[src/rtl/wb_port_arbiter.sv]
// Register-file write-port arbiter: pipeline writeback has priority, multi-cycle
// results queue in a small FIFO and a starvation counter forces a one-cycle stall.
module wb_port_arbiter #(
  parameter int DATA_W       = 32,
  parameter int ADDR_W       = 5,
  parameter int FIFO_DEPTH   = 2,
  parameter int STARVE_LIMIT = 4
) (
  input  logic                          clk,
  input  logic                          reset,
  input  logic                          pipe_we_mem_wb,
  input  logic [ADDR_W-1:0]             pipe_rd_mem_wb,
  input  logic [DATA_W-1:0]             pipe_data_mem_wb,
  input  logic                          mc_valid,
  input  logic [ADDR_W-1:0]             mc_rd,
  input  logic [DATA_W-1:0]             mc_data,
  output logic                          mc_ready,
  output logic                          rf_we,
  output logic [ADDR_W-1:0]             rf_waddr,
  output logic [DATA_W-1:0]             rf_wdata,
  output logic                          stall_pipe,
  output logic [$clog2(FIFO_DEPTH):0]   fifo_count
);

  localparam int PTR_W = $clog2(FIFO_DEPTH);
  localparam int CNT_W = PTR_W + 1;
  localparam int SW    = $clog2(STARVE_LIMIT + 1);

  typedef enum logic {NORMAL, FORCE} state_t;

  state_t            state;
  logic [SW-1:0]     starve;
  logic [SW-1:0]     starve_inc;
  logic [PTR_W-1:0]  wr_ptr;
  logic [PTR_W-1:0]  rd_ptr;
  logic [ADDR_W-1:0] fifo_rd   [FIFO_DEPTH];
  logic [DATA_W-1:0] fifo_data [FIFO_DEPTH];

  logic              pipe_req;
  logic              fifo_nonempty;
  logic              grant_fifo;
  logic              push;
  logic [ADDR_W-1:0] gnt_rd;
  logic [DATA_W-1:0] gnt_data;

  always_comb begin
    mc_ready      = fifo_count < CNT_W'(FIFO_DEPTH);
    stall_pipe    = (state == FORCE);
    // In FORCE pipe_req is low, so the FIFO head wins without a separate path.
    pipe_req      = pipe_we_mem_wb && (state == NORMAL);
    fifo_nonempty = (fifo_count != '0);
    grant_fifo    = !pipe_req && fifo_nonempty;
    push          = mc_valid && mc_ready;
    starve_inc    = starve + SW'(1);
    gnt_rd        = pipe_req ? pipe_rd_mem_wb   : fifo_rd[rd_ptr];
    gnt_data      = pipe_req ? pipe_data_mem_wb : fifo_data[rd_ptr];
  end

  always_ff @(posedge clk) begin
    if (push) begin
      fifo_rd[wr_ptr]   <= mc_rd;
      fifo_data[wr_ptr] <= mc_data;
    end
  end

  always_ff @(posedge clk) begin
    if (reset) begin
      state      <= NORMAL;
      starve     <= '0;
      wr_ptr     <= '0;
      rd_ptr     <= '0;
      fifo_count <= '0;
      rf_we      <= 1'b0;
      rf_waddr   <= '0;
      rf_wdata   <= '0;
    end else begin
      if (push)
        wr_ptr <= wr_ptr + PTR_W'(1);
      if (grant_fifo)
        rd_ptr <= rd_ptr + PTR_W'(1);
      fifo_count <= fifo_count + CNT_W'(push) - CNT_W'(grant_fifo);

      if (pipe_req || grant_fifo) begin
        rf_we    <= (gnt_rd != '0);
        rf_waddr <= gnt_rd;
        rf_wdata <= gnt_data;
      end else begin
        rf_we    <= 1'b0;
      end

      if (state == NORMAL) begin
        if (pipe_req && fifo_nonempty) begin
          if (starve_inc == SW'(STARVE_LIMIT)) begin
            starve <= '0;
            state  <= FORCE;
          end else begin
            starve <= starve_inc;
          end
        end else begin
          starve <= '0;
        end
      end else begin
        starve <= '0;
        state  <= NORMAL;
      end
    end
  end

endmodule

[config.mk]
export PLATFORM = ihp-sg13g2
export DESIGN_NAME = wb_port_arbiter
export DESIGN_NICKNAME = d
export VERILOG_FILES = /design/src/rtl/wb_port_arbiter.sv
export SDC_FILE = /design/constraint.sdc
export NUM_CORES = 1
export LEC_CHECK = 0
export ABC_CLOCK_PERIOD_IN_PS = 1000
export CORE_MARGIN = 20
export CORE_UTILIZATION = 50
export DETAILED_ROUTE_END_ITERATION = 10
export DONT_BUFFER_PORTS = 1
export PLACE_DENSITY = 0.71
export SLEW_MARGIN = 10
export SYNTH_ARGS = -nofsm -noshare
export SYNTH_HDL_FRONTEND = slang
export SYNTH_SLANG_ARGS = --single-unit
[constraint.sdc]
create_clock -name clk -period 1 [get_ports clk]
set_clock_uncertainty 0.2 [all_clocks]
set_input_delay 0.1 -clock clk [delete_from_list [all_inputs] [get_ports clk]]
set_output_delay 0.1 -clock clk [all_outputs]
set_load 0.005 [all_outputs]
[ihp-sg13g2_excerpts/config.mk]
# Some lines of ihp-sg13g2/config.mk
# A value set with ?= is a default, which the design's own settings replace.
export DONT_USE_CELLS += \
sg13g2_lgcp_1 \
sg13g2_sighold \
sg13g2_slgcp_1 \
sg13g2_dfrbp_2
export IO_PLACER_V ?= Metal2
export IO_PLACER_H ?= Metal3
export MIN_ROUTING_LAYER    ?= Metal2
export MAX_ROUTING_LAYER    ?= Metal5
[ihp-sg13g2_excerpts/tech.lef]
# Some lines of ihp-sg13g2/lef/sg13g2_tech.lef
LAYER Metal1
  TYPE ROUTING ;
  DIRECTION HORIZONTAL ;
  PITCH 0.42 ;
  WIDTH 0.16 ;
END Metal1
LAYER Metal2
  TYPE ROUTING ;
  DIRECTION VERTICAL ;
  PITCH 0.48 ;
  WIDTH 0.20 ;
END Metal2
LAYER Metal3
  TYPE ROUTING ;
  DIRECTION HORIZONTAL ;
  PITCH 0.42 ;
  WIDTH 0.20 ;
END Metal3
LAYER Metal4
  TYPE ROUTING ;
  DIRECTION VERTICAL ;
  PITCH 0.48 ;
  WIDTH 0.20 ;
END Metal4
LAYER Metal5
  TYPE ROUTING ;
  DIRECTION HORIZONTAL ;
  PITCH 0.42 ;
  WIDTH 0.20 ;
END Metal5
# Some lines of ihp-sg13g2/lef/sg13g2_stdcell.lef
SITE CoreSite
  CLASS CORE ;
  SIZE 0.48 BY 3.78 ;
END CoreSite
[ihp-sg13g2_excerpts/setRC.tcl]
# Some lines of ihp-sg13g2/setRC.tcl
# kohm/um and pF/um, for estimates until the routed wires are extracted.
set_layer_rc -layer Metal2 -resistance 2.53519E-03 -capacitance 1.69121E-04
set_layer_rc -layer Metal3 -resistance 1.54329E-03 -capacitance 1.82832E-04
set_layer_rc -layer Metal4 -resistance 6.31424E-04 -capacitance 1.66454E-04
set_layer_rc -layer Metal5 -resistance 6.84051E-04 -capacitance 8.57431E-05
set_wire_rc -signal -resistance 2.07259E-03 -capacitance 1.73072E-04
set_wire_rc -clock -resistance 2.48603E-03 -capacitance 1.44812E-04
[ihp-sg13g2_excerpts/cells.lib]
/* An excerpt, not the whole library; the values are those that the flow read. It holds, for a
   selection of cell families, the type with the most instances after synthesis (run 1). It also
   covers part of the worst setup path after synthesis (run 1). Some of that path's arcs have their
   delay table, in full. The other tables are samples, cut to their first index points. Other cells,
   attributes and tables are omitted. */
/* ihp-sg13g2/lib/sg13g2_stdcell_typ_1p20V_25C.lib */
library (sg13g2_stdcell_typ_1p20V_25C) {
  delay_model : table_lookup;
  capacitive_load_unit (1,pf);
  leakage_power_unit : "1pW";
  time_unit : "1ns";
  voltage_unit : "1V";
  nom_temperature : 25;
  nom_voltage : 1.2;
  operating_conditions (sg13g2_stdcell_typ_1p20V_25C) {
    process : 1;
    temperature : 25;
    voltage : 1.2;
  }
  power_lut_template (POWER_7x7ds1) {
    variable_1 : input_transition_time;
    variable_2 : total_output_net_capacitance;
  }
  lu_table_template (TIMING_DELAY_7x7ds1) {
    variable_1 : input_net_transition;
    variable_2 : total_output_net_capacitance;
  }
  power_lut_template (passive_POWER_7x1ds1) {
    variable_1 : input_transition_time;
  }
  cell (sg13g2_buf_16) {
    area : 45.36;
    pin (X) {
      direction : "output";
      function : "A";
      max_capacitance : 4.8;
      timing () {
        related_pin : "A";
        timing_sense : positive_unate;
        timing_type : combinational;
        cell_rise (TIMING_DELAY_7x7ds1) {
          index_1 ("0.0186, 0.0966, 0.174, 0.3294, 0.6408, 1.263, 2.5074");
          index_2 ("0.001, 0.3744, 0.624, 1.0368, 1.728, 2.88, 4.8");
          values ( \
            "0.0559696, 0.129942, 0.174003, 0.246122, 0.366899, 0.567565, 0.901839", \
            "0.09361, 0.168776, 0.212744, 0.284899, 0.405533, 0.606663, 0.940961", \
            "0.118026, 0.195208, 0.238981, 0.311206, 0.431669, 0.632459, 0.966917", \
            "0.153532, 0.234971, 0.278392, 0.350112, 0.470125, 0.670778, 1.00496", \
            "0.20233, 0.294003, 0.336776, 0.408536, 0.527923, 0.72739, 1.06152", \
            "0.267844, 0.375442, 0.419163, 0.490642, 0.60992, 0.808407, 1.14129", \
            "0.357741, 0.487835, 0.534002, 0.609052, 0.728364, 0.926306, 1.25873" \
          );
        }
      }
    }
    pin (A) {
      direction : "input";
      capacitance : 0.0170499;
    }
  }
  cell (sg13g2_dfrbpq_1) {
    area : 48.9888;
    cell_leakage_power : 510.516;
    pin (Q) {
      direction : "output";
      function : "IQ";
      max_capacitance : 0.3;
    }
    pin (CLK) {
      direction : "input";
      capacitance : 0.00276968;
      internal_power () {
        rise_power (passive_POWER_7x1ds1) {
          index_1 ("0.0186, 0.0966");
          values ( \
            "0.0110468, 0.0106605" \
          );
        }
      }
    }
    pin (D) {
      direction : "input";
      capacitance : 0.00141962;
    }
    pin (RESET_B) {
      direction : "input";
      capacitance : 0.00508666;
    }
    ff (IQ,IQN) {
      clear : "RESET_B'";
      clocked_on : "CLK";
      next_state : "D";
    }
  }
  cell (sg13g2_mux2_1) {
    area : 18.144;
    cell_leakage_power : 246.339;
    pin (X) {
      direction : "output";
      function : "(!S*A0)+(S*A1)";
      max_capacitance : 0.3;
      internal_power () {
        related_pin : "S";
        rise_power (POWER_7x7ds1) {
          index_1 ("0.0186, 0.0966");
          index_2 ("0.001, 0.0234");
          values ( \
            "0.00907677, 0.00945737", \
            "0.00898543, 0.00934673" \
          );
        }
      }
    }
    pin (A0) {
      direction : "input";
      capacitance : 0.00278055;
    }
    pin (A1) {
      direction : "input";
      capacitance : 0.00288461;
    }
    pin (S) {
      direction : "input";
      capacitance : 0.00505031;
    }
  }
  cell (sg13g2_nand2_1) {
    area : 7.2576;
    cell_leakage_power : 81.2456;
    pin (Y) {
      direction : "output";
      function : "!(A*B)";
      max_capacitance : 0.3;
    }
    pin (A) {
      direction : "input";
      capacitance : 0.00288593;
    }
    pin (B) {
      direction : "input";
      capacitance : 0.00297812;
    }
  }
  cell (sg13g2_nor3_2) {
    area : 16.3296;
    pin (Y) {
      direction : "output";
      function : "!(A+B+C)";
      max_capacitance : 0.6;
      timing () {
        related_pin : "A";
        timing_sense : negative_unate;
        timing_type : combinational;
        cell_rise (TIMING_DELAY_7x7ds1) {
          index_1 ("0.0186, 0.0966, 0.174, 0.3294, 0.6408, 1.263, 2.5074");
          index_2 ("0.001, 0.0468, 0.078, 0.1296, 0.216, 0.36, 0.6");
          values ( \
            "0.0698204, 0.274513, 0.411829, 0.638429, 1.01783, 1.65016, 2.70379", \
            "0.0948904, 0.301871, 0.439684, 0.66699, 1.04692, 1.67923, 2.73304", \
            "0.109775, 0.323608, 0.461461, 0.688967, 1.06903, 1.70201, 2.75691", \
            "0.128533, 0.362803, 0.502901, 0.731004, 1.11134, 1.74478, 2.79978", \
            "0.149125, 0.428172, 0.57874, 0.814054, 1.19694, 1.83053, 2.88534", \
            "0.168562, 0.527175, 0.698296, 0.957682, 1.35908, 2.00138, 3.05584", \
            "0.199321, 0.666973, 0.881741, 1.18385, 1.63132, 2.31513, 3.39595" \
          );
        }
      }
    }
    pin (A) {
      direction : "input";
      capacitance : 0.00575969;
    }
    pin (B) {
      direction : "input";
      capacitance : 0.0057518;
    }
    pin (C) {
      direction : "input";
      capacitance : 0.00557185;
    }
  }
}
# == Yosys cells after proc, flatten, opt, wreduce, memory -nomap -nowiden ==
# Memories as Yosys holds them, arrays and structs flattened. A register that Yosys moved wholly into a read port is not among the register bits.
# Cells that the tools add are included.
# totals
reg_bits,46
ramBits,74
out_inout_bits,42
mem_count,2
# mem_list
name,words,width,rd,rd_clocked_by_memory_dff,wr,line,text
fifo_data,2,32,1,1,1,37,logic [DATA_W-1:0] fifo_data [FIFO_DEPTH];
fifo_rd,2,5,1,1,1,36,logic [ADDR_W-1:0] fifo_rd [FIFO_DEPTH];
# classes
n_addsub,5
n_lt_le_gt_ge,1
eq_ne,1
n_mux,9
bitwise,3
reduce_logical,11
# op_table
cell,count
32-bit 2-to-1 mux,1
1-bit 2-to-1 mux,7
5-bit 2-to-1 mux,1
5-bit nonzero test,1
1-bit logical AND,4
4-bit OR reduction,1
"3-bit by 1-bit adder with 3-bit output, second input constant",1
"3-bit equality test, second input constant",1
1-bit NOT,3
3-bit OR reduction,1
"1-bit adder, second input constant",2
2-bit by 1-bit adder with 2-bit output,1
"2-bit less-than comparator, second input constant",1
2-bit nonzero test,1
2-bit OR reduction,1
2-bit by 1-bit subtractor with 2-bit output,1
1-bit zero test,1
1-bit logical OR,1

# == Depth between registers and ports, before layout ==
# Gate-level depths: netlist (run 1).
# logic_depth
word_depth,7
depth_mapped,6

# == Worst setup path after synthesis (run 1) ==
# Ideal clock, no wire load.
# synth_path
path_type,register to register
start,register with a tool-made name
end,register rf_we
t_arrival_ns,0.730
required_time_ns,0.668
setup_slack_ns,-0.062
path_stages_with_launch,6
n_path_buf,1
cell_sequence,dfrbpq_1 buf_16 mux2_1 mux2_1 nor3_2 a221oi_1
# synth_rtl
element,line,text
to (signal assigned),84,rf_we <= (gnt_rd != '0);
to (decl),18,"output logic rf_we,"

# == Final worst setup path (run 1) ==
# layout_path
start,register fifo_count[1]
end,register rf_wdata[18]
# layout_between
elab_chain_cells,3
# layout_rtl
element,line,text
from (decl),22,output logic [$clog2(FIFO_DEPTH):0] fifo_count
from (signal assigned),81,fifo_count <= fifo_count + CNT_W'(push) - CNT_W'(grant_fifo);
2-bit nonzero test,51,fifo_nonempty = (fifo_count != '0);
1-bit logical AND,52,grant_fifo = !pipe_req && fifo_nonempty;
1-bit logical OR,83,if (pipe_req || grant_fifo) begin
to (signal assigned),86,rf_wdata <= gnt_data;
to (decl),20,"output logic [DATA_W-1:0] rf_wdata,"
# No other way between the ends.
# A chain may end at the register's enable or synchronous reset.

# == Cells and area after synthesis (run 1), for the excerpt's cell types ==
# synth_cells_by_type
cell_type,count,total_area_um2
mux2_1,148,2685.3
dfrbpq_1,121,5927.6
nand2_1,76,551.6
buf_16,5,226.8
nor3_2,2,32.7
other types (22),94,1079.6
all cells,446,10503.6

# == Slew, load and delay along the worst setup path after synthesis (run 1) ==
# Ideal clock, no wire load.
# synth_path_start
path_type,register to register
launch_clk_at_ns,0.0000
# synth_path_arcs
cell_type,pins,edges,in_slew_ns,fanout,load_cap_pF,cell_delay_ns,out_arrival_ns
dfrbpq_1,CLK to Q,rise to rise,0.0000,1,0.0173,0.1948,0.1948
buf_16,A to X,rise to rise,0.0798,10,0.0618,0.0977,0.2926
mux2_1,S to X,rise to fall,0.0318,1,0.0028,0.1497,0.4423
mux2_1,A1 to X,fall to fall,0.0350,2,0.0087,0.1294,0.5716
nor3_2,A to Y,fall to rise,0.0515,1,0.0031,0.0897,0.6614
a221oi_1,B2 to Y,rise to fall,0.0611,1,0.0014,0.0682,0.7296
# synth_capture
t_arrival_ns,0.7296
required_time_ns,0.6676
setup_slack_ns,-0.0620

==> flow_summary.toml, run 1 <==
[status]
status = "finished, violations left"
violations = "hold timing, fanout limit, setup timing"

[sta]
setup_viol = 119
fin_ws_ns = -0.122
slew-limit-headroom = 0.928
fanout_violations = 1
rsz0062_at_grt = "true"
fin_crit_sh = 1.12
whs_ns = -0.397
layout_min_cycle_time_ns = 1.12
hold_viol_final = 47
finalMaxSlewViolations = 0
worst_pin_slew_ns = 0.181
max_freq_mhz = 892

[layout]
num-fill-cells = 825
syn_to_final_growth_pct = 38.3
mostFrequentLayoutCell = "mux2_1"
antenna_cells = 0
final_nets = 771
final_cell_mix = "148 x mux2_1, 121 x tiehi, 116 x dfrbpq_1"
drive_gt1_frac = 0.209
final_area_um2 = 14500

[global_route]
grtUsageTotal = 0.0807
antenna_found_initial = 0
grt_pass1_wl_um = 30700
grt_start_max_net_pins = 45
first_global_vias = 4121
overflow = 0

[clock_tree]
cts.htree.levels = 5
cts_made_buffers = 49
cts_tree = "built"
cts_sinks = 121
insertion_delay_ns = 0.36
path_clk_slew_ns = 0.02
clk_path_buf_depth = 3
cts-root-buf = "buf_8"

[floorplanning]
core_um2 = 20200
die_height_um = 185
well_tap_count = 0
dieWidth_um = 185
ioPinCount = 120
start_util = 0.520
dieArea_um2 = 34200
num_rows = 37

[drt]
vias = 3760
ant_nets = 0
routedWlPerCell_um = 29.2
route.detailed.drc = 0
viasPerCell = 5.38
routed_wl_um = 20400
firstDrtPassIters = 4
drt_first_iter_violations = 132

[setup_path]
cp_data_arrival_time_ns = 1.15
end_kind = "flop"
cp_max_fo = 8
setup.worst_path.start_class = "flop"
r2r_start = "fifo_count[1]$_SDFF_PP0_"
crit_slowest_cell = "dfrbpq_2"
crit_chain = "nor2_2 > buf_8 > buf_1 > mux2_1 > nand2_1 > a21oi_1"
cp.required_ns = 1.03
crit_type = "flop to flop"
crit_start = "fifo_count[1]$_SDFF_PP0_"
slowest_delay_ns = 0.20

[synth]
yosysWarningCount = 1
syn_avg_cell_area_um2 = 23.6
syn_inst = 446
ys_ff_latch = 121
netlist-cell-type-count = 27
synth_top_flop_cell = "dfrbpq_1"
seq_area_frac_synth = 0.564
yosysTopAreaCell = "dfrbpq_1"
synth_top_area_frac = 0.564
synth.cell_area_um2 = 10500
synthTopCellsByArea = "dfrbpq_1 56%, mux2_1 26%, nand2_1 5.3%"

[power_and_ir_drop]
p_clk_frac = 0.403
switching_share = 0.170
power_frac_comb = 0.111
internal-power_w = 0.0136
max-vdd-ir-drop_mv = 10.8
leakage_nw = 503
power_density_nw_per_um2 = 1130
switchingPower_w = 0.00278
power.total_w = 0.0164
seqPwrFrac = 0.486

[place]
place.port_buffers = 0
dp_hpwl_um = 14800
postPlaceCellArea_um2 = 11600
gp_congestion = 0.526

[worst_hold_path]
hp-class = "input port to flop"
min_from = "reset"

[flow_run]
maxCapViolCount = 0
## kinds of logic (layout without fill, tap and decap cells)
group	Yosys count	count (layout)	synth area share
xor+xnor	3	3	0.00415
flops	121	121	0.564
simple gates	98	98	0.0738
mux	149	149	0.258
other cells	1	121	0.000691
compound gates	42	42	0.0371
buf+inv	32	165	0.0624
## path summary, 6_finish.rpt
| check | slack (ns) | cells past startpoint | end |
|---|---|---|---|
| min reg2reg | 0.07 | 1 | stall_pipe$_SDFF_PP0_ |
| max | -0.12 | 6 | rf_wdata[18]$_SDFFE_PP0P_ |
| max reg2reg | -0.12 | 6 | rf_wdata[18]$_SDFFE_PP0P_ |
| min | -0.40 | 1 | rf_wdata[15]$_SDFFE_PP0P_ |
## registers in the layout (all words and copies together), names as in the netlist, named ones only
| name | flops |
|---|---|
| fifo_count | 2 |
| wr_ptr | 1 |
| rf_we | 1 |
| rf_wdata | 32 |
| rd_ptr | 1 |
| fifo_data | 64 |
| stall_pipe | 1 |
| rf_waddr | 5 |
| fifo_rd | 10 |
| starve | 3 |
## what timing repair did
action,CTS,global route
gates cloned,0,0
hold buffers,38,3
gates resized for setup,49,29
endpoints found under the setup margin,121,123
pin swaps,9,10
setup buffers,8,5
endpoints found under the hold margin,121,47
## worst max-delay path, delay by kind of cell, from the launching register on
kind	cells	cell delay, ns
AO/OA/AOI/OAI	1	0.07
multiplexers	1	0.17
flip-flops	1	0.20
AND/OR/NAND/NOR	2	0.13
buffers and inverters	2	0.21
## metrics by stage
| stage | std cells | setup WS, ns | TNS (ns) | util | hold WS [ns] |
|---|---|---|---|---|---|
| after detailed placement | 588 | -0.126 | -6.98 | 0.574 | -0.0197 |
| after CTS | 691 | -0.121 | -9.69 | 0.706 | -0.406 |
| final | 699 | -0.122 | -7.91 | 0.719 | -0.397 |
| after floorplan | 566 | -0.0501 | -0.772 | - | 0.00488 |
| after global routing | 699 | -0.170 | -14.85 | 0.719 | -0.402 |
| after global placement | 588 | -0.0920 | -5.52 | 0.574 | -0.0270 |
## synthesized netlist by cell type, types with 3 or more instances
| library cell | number |
|---|---|
| nand2_1 | 76 |
| a21oi_1 | 39 |
| nand2_2 | 3 |
| buf_16 | 5 |
| buf_4 | 3 |
| buf_1 | 5 |
| buf_2 | 6 |
| mux2_1 | 148 |
| nor2_1 | 7 |
| buf_8 | 12 |
| nor2_2 | 3 |
| dfrbpq_1 | 121 |
## routing by layer
metal / wire (um) / track usage
Metal4: 290 / 0.000530
Metal5: 0 / 0
Metal3: 8750 / 0.125
Metal2: 11400 / 0.207
## power by group through the flow
stage               sequential (W)  combinational [W]  clock, W
floorplan                  0.00787            0.00132         0
global route               0.00804            0.00195   0.00695
detailed placement         0.00801            0.00148         0
CTS                        0.00797            0.00176   0.00669
finish                     0.00796            0.00181   0.00661
global placement           0.00798            0.00145         0
## layout make-up
cell class / count / area, um^2 / share of cell area
Tie cell: 121 / 878 / 0.0604
Clock inverter: 7 / 38.1 / 0.00262
Multi-Input combinational cell: 292 / 4040 / 0.278
Sequential cell: 121 / 5940 / 0.409
Inverter: 1 / 10.9 / 0.000749
Clock buffer: 50 / 1510 / 0.104
Timing Repair Buffer: 107 / 2110 / 0.145
Power figures use the tool's default switching activity.
==> run 2: changes to the inputs <==
--- a/config.mk
+++ b/config.mk
@@ -6,11 +6,12 @@
 export NUM_CORES = 1
 export LEC_CHECK = 0
 export ABC_CLOCK_PERIOD_IN_PS = 1000
+export CORE_ASPECT_RATIO = 0.75
 export CORE_MARGIN = 20
-export CORE_UTILIZATION = 50
+export CORE_UTILIZATION = 56
 export DETAILED_ROUTE_END_ITERATION = 10
 export DONT_BUFFER_PORTS = 1
-export PLACE_DENSITY = 0.71
+export PLACE_DENSITY = 0.78
 export SLEW_MARGIN = 10
 export SYNTH_ARGS = -nofsm -noshare
 export SYNTH_HDL_FRONTEND = slang
==> constraint.sdc (replaced) <==
create_clock -name clk -period 1 [get_ports clk]
set_clock_uncertainty 0.2 [all_clocks]
set_input_delay 0.25 -clock clk [delete_from_list [all_inputs] [get_ports clk]]
set_output_delay 0.25 -clock clk [all_outputs]
set_load 0.005 [all_outputs]
==> flow_summary.toml, run 2 (synthesis results as in run 1) <==
[floorplanning]
well_tap_count = 0
die_height_um = 159
dieWidth_um = 198
core_um2 = 17900
dieArea_um2 = 31400
num_rows = 30
ioPinCount = 120
start_util = 0.587

[status]
violations = "hold timing, fanout limit, setup timing"
status = "finished, violations left"

[setup_path]
crit_buf_inv = 3
end_kind = "flop"
cp_data_arrival_time_ns = 1.23
slowest_delay_ns = 0.20
cp_max_fo = 8
setup.worst_path.start_class = "flop"
crit_chain = "buf_2 > nor2_2 > buf_8 > buf_16 > mux2_1 > nand2_1 > a21oi_1"
crit_start = "fifo_count[1]$_SDFF_PP0_"
cp.required_ns = 1.03
r2r_start = "fifo_count[1]$_SDFF_PP0_"
crit_type = "flop to flop"
crit_slowest_cell = "dfrbpq_2"
critPathTopFamily = "buffers and inverters"

[sta]
fanout_violations = 1
setup_viol = 163
rsz0062_at_grt = "true"
fin_crit_sh = 1.20
finalMaxSlewViolations = 0
fin_ws_ns = -0.203
max_freq_mhz = 831
worst_pin_slew_ns = 0.173
layout_min_cycle_time_ns = 1.20
slew-limit-headroom = 0.931
hold_viol_final = 47
whs_ns = -0.258

[clock_tree]
cts_sinks = 121
cts_hold_buffers = 49
clk_path_buf_depth = 3
path_clk_slew_ns = 0.02
cts.htree.levels = 5
cts_made_buffers = 49
cts_tree = "built"
insertion_delay_ns = 0.36
cts-root-buf = "buf_8"

[global_route]
grt_pass1_wl_um = 34200
grt_start_max_net_pins = 45
antenna_found_initial = 0
overflow = 0
first_global_vias = 4396
grtUsageTotal = 0.0973

[drt]
vias = 4002
drt_first_iter_violations = 215
ant_nets = 0
viasPerCell = 5.53
route.detailed.drc = 0
routedWlPerCell_um = 31.3
firstDrtPassIters = 4
routed_wl_um = 22700

[power_and_ir_drop]
power_density_nw_per_um2 = 1110
max-vdd-ir-drop_mv = 12.1
leakage_nw = 357

[layout]
syn_to_final_growth_pct = 43.4
final_nets = 796
final_cell_mix = "148 x mux2_1, 121 x tiehi, 80 x dfrbpq_1"
antenna_cells = 0
reg.largest.list = "fifo_data x64, rf_wdata x32, fifo_rd x10"
top_register = "fifo_data"
mostFrequentLayoutCell = "mux2_1"
drive_gt1_frac = 0.282
largest_reg_flops = 64
num-fill-cells = 518

[place]
dp_hpwl_um = 15000
dp_slack_ns = -0.144
place.port_buffers = 0
gp_congestion = 0.515

[worst_hold_path]
hp-class = "input port to flop"
min_from = "reset"

[flow_run]
maxCapViolCount = 0
run 2: worst paths after layout:
check / end / slack [ns] / cells past startpoint
setup reg to reg: rf_wdata[8]$_SDFFE_PP0P_ / -0.20 / 7
hold / removal: rf_wdata[15]$_SDFFE_PP0P_ / -0.26 / 1
setup / recovery: rf_wdata[8]$_SDFFE_PP0P_ / -0.20 / 7
hold reg to reg: stall_pipe$_SDFF_PP0_ / 0.08 / 1
run 2: through the flow:
stage | TNS, ns | instance area (um^2) | util | total power, W | cells
after CTS | -19.59 | 14900 | 0.831 | 0.0166 | 719
after global routing | -26.29 | 15100 | 0.841 | 0.0171 | 724
final | -19.83 | 15100 | 0.841 | 0.0167 | 724
after detailed placement | -8.67 | 11900 | 0.665 | 0.00957 | 599
after floorplan | -1.66 | 11500 | - | 0.00920 | 566
after global placement | -7.87 | 11900 | 0.665 | 0.00950 | 599
run 2: per-layer routing:
metal / GRT usage / up-vias / wire (um)
Metal1: - / 2077 / -
Metal2: 0.262 / 1879 / 13300
Metal3: 0.140 / 46 / 9090
Metal4: 0 / 0 / 249
Metal5: 0 / - / 0
run 2: timing repair:
item                                    CTS  global route
endpoints found under the setup margin  158           163
hold endpoints to repair                121            47
gates resized for setup                  94            25
pin swaps                                23            12
setup buffers                            14             6
gates cloned                              0             0
run 2: layout make-up:
class	count	area [um^2]	share of cell area
tie cells	121	878	0.0583
clock inverters	7	38.1	0.00253
flip-flops and latches	121	6000	0.398
repair buffers	132	2560	0.170
clock buffers	50	1510	0.100
inverters	1	10.9	0.000723
multi-input cells	292	4060	0.270
run 2: worst register-to-register path, stage delays in order, from the launching register on:
cell      delay (ns)
dfrbpq_2        0.20
buf_2           0.08
nor2_2          0.10
buf_8           0.13
buf_16          0.08
mux2_1          0.15
nand2_1         0.05
a21oi_1         0.08
run 2: where the power goes:
group	switching [W]	internal (W)
sequential	0.000335	0.00767
combinational	0.000666	0.00130
clock	0.00193	0.00476
==> run 3: changes to the inputs <==
--- a/config.mk
+++ b/config.mk
@@ -12,7 +12,7 @@
 export DETAILED_ROUTE_END_ITERATION = 10
 export DONT_BUFFER_PORTS = 1
 export PLACE_DENSITY = 0.78
-export SLEW_MARGIN = 10
+export SKIP_CTS_REPAIR_TIMING = 1
 export SYNTH_ARGS = -nofsm -noshare
 export SYNTH_HDL_FRONTEND = slang
 export SYNTH_SLANG_ARGS = --single-unit
==> flow_summary.toml, run 3 (synthesis results as in run 1) <==
[status]
status = "finished, violations left"
violations = "hold timing, fanout limit, setup timing"

[clock_tree]
path_clk_slew_ns = 0.02
cts-root-buf = "buf_8"
cts.htree.levels = 5
cts_made_buffers = 49
clk_path_buf_depth = 3
cts_sinks = 121
cts_tree = "built"
insertion_delay_ns = 0.37

[setup_path]
cp.required_ns = 0.55
crit_slowest_cell = "dfrbpq_2"
end_kind = "output pin"
cp_max_fo = 4
crit_buf_inv = 3
worst_path_most_repeated_cell = "buf_8"
setup.worst_path.start_class = "flop"
crit_type = "flop to output pin"
crit_chain = "inv_4 > buf_8 > buf_8"
r2r_slack_ns = -0.18
cp_data_arrival_time_ns = 0.76
slowest_delay_ns = 0.21
critPathTopFamily = "flip-flops"

[layout]
mostFrequentLayoutCell = "mux2_1"
antenna_cells = 0
top_register = "fifo_data"
reg.largest.list = "fifo_data x64, rf_wdata x32, fifo_rd x10"
final_area_um2 = 15000
multi_input_area_um2 = 4200
regArea_um2 = 6000
largest_reg_flops = 64
final_cell_mix = "148 x mux2_1, 121 x tiehi, 80 x dfrbpq_1"
final_nets = 790
syn_to_final_growth_pct = 42.7
drive_gt1_frac = 0.319
final_cells = 718
num-fill-cells = 531

[power_and_ir_drop]
leakage_nw = 358
power_density_nw_per_um2 = 1110
power.total_w = 0.0167
max-vdd-ir-drop_mv = 13.5

[floorplanning]
start_util = 0.587
dieArea_um2 = 31400
core_um2 = 17900
dieWidth_um = 198
num_rows = 30
die_height_um = 159
well_tap_count = 0
ioPinCount = 120

[sta]
setup_viol = 162
hold_viol_final = 47
fanout_violations = 1
whs_ns = -0.261
max_freq_mhz = 827
worst_pin_slew_ns = 0.175
layout_min_cycle_time_ns = 1.21
slew-limit-headroom = 0.930
fin_crit_sh = 1.21
rsz0062_at_grt = "true"
fin_ws_ns = -0.210
finalMaxSlewViolations = 0

[place]
dp_hpwl_um = 15000
dp_slack_ns = -0.144
placed_cells = 599
gp_congestion = 0.515
postPlaceCellArea_um2 = 11900
place.port_buffers = 0

[drt]
firstDrtPassIters = 4
ant_nets = 0
viasPerCell = 5.60
routed_wl_um = 22600
routedWlPerCell_um = 31.4
drt_first_iter_violations = 230
route.detailed.drc = 0
vias = 4024

[flow_run]
maxCapViolCount = 0

[global_route]
overflow = 0
antenna_found_initial = 0
grt_pass1_wl_um = 30300
grt_start_max_net_pins = 45
first_global_vias = 4002
grtUsageTotal = 0.0864

[worst_hold_path]
hp-class = "input port to flop"
==> run 3: path summary, 6_finish.rpt <==
kind | start | endpoint | cells past startpoint
max | fifo_count[1]$_SDFF_PP0_ | mc_ready | 3
min | reset | rf_wdata[15]$_SDFFE_PP0P_ | 1
max reg2reg | fifo_count[1]$_SDFF_PP0_ | fifo_data[0][15]$_DFFE_PP_ | 7
min reg2reg | starve[2]$_SDFF_PP0_ | stall_pipe$_SDFF_PP0_ | 1
==> run 3: area by class of cell <==
| type | count | share of cell area |
|---|---|---|
| Clock buffer | 50 | 0.101 |
| Clock inverter | 7 | 0.00254 |
| Inverter | 1 | 0.000726 |
| Multi-Input combinational cell | 292 | 0.280 |
| Sequential cell | 121 | 0.400 |
| Tie cell | 121 | 0.0586 |
| Timing Repair Buffer | 126 | 0.157 |
==> run 3: per-stage QoR <==
| step | hold WS (ns) | TNS (ns) | util |
|---|---|---|---|
| 2_1_floorplan | 0.0446 | -1.66 | - |
| 3_3_place_gp | 0.0522 | -7.87 | 0.665 |
| 3_5_place_dp | 0.0523 | -8.67 | 0.665 |
| 4_1_cts | -0.261 | -11.18 | 0.751 |
| 5_1_grt | -0.275 | -24.48 | 0.837 |
| 6_report | -0.261 | -16.39 | 0.837 |
==> run 3: power breakdown <==
| group | switching [W] | internal, W | total, W |
|---|---|---|---|
| combinational | 0.000680 | 0.00126 | 0.00194 |
| clock | 0.00194 | 0.00476 | 0.00670 |
| sequential | 0.000340 | 0.00767 | 0.00801 |
==> run 3: routing by layer <==
metal | vias up | wire, um | GRT usage
Metal5 | - | 0 | 0
Metal4 | 0 | 349 | 0
Metal3 | 67 | 8930 | 0.135
Metal2 | 1894 | 13300 | 0.219
Metal1 | 2063 | - | -
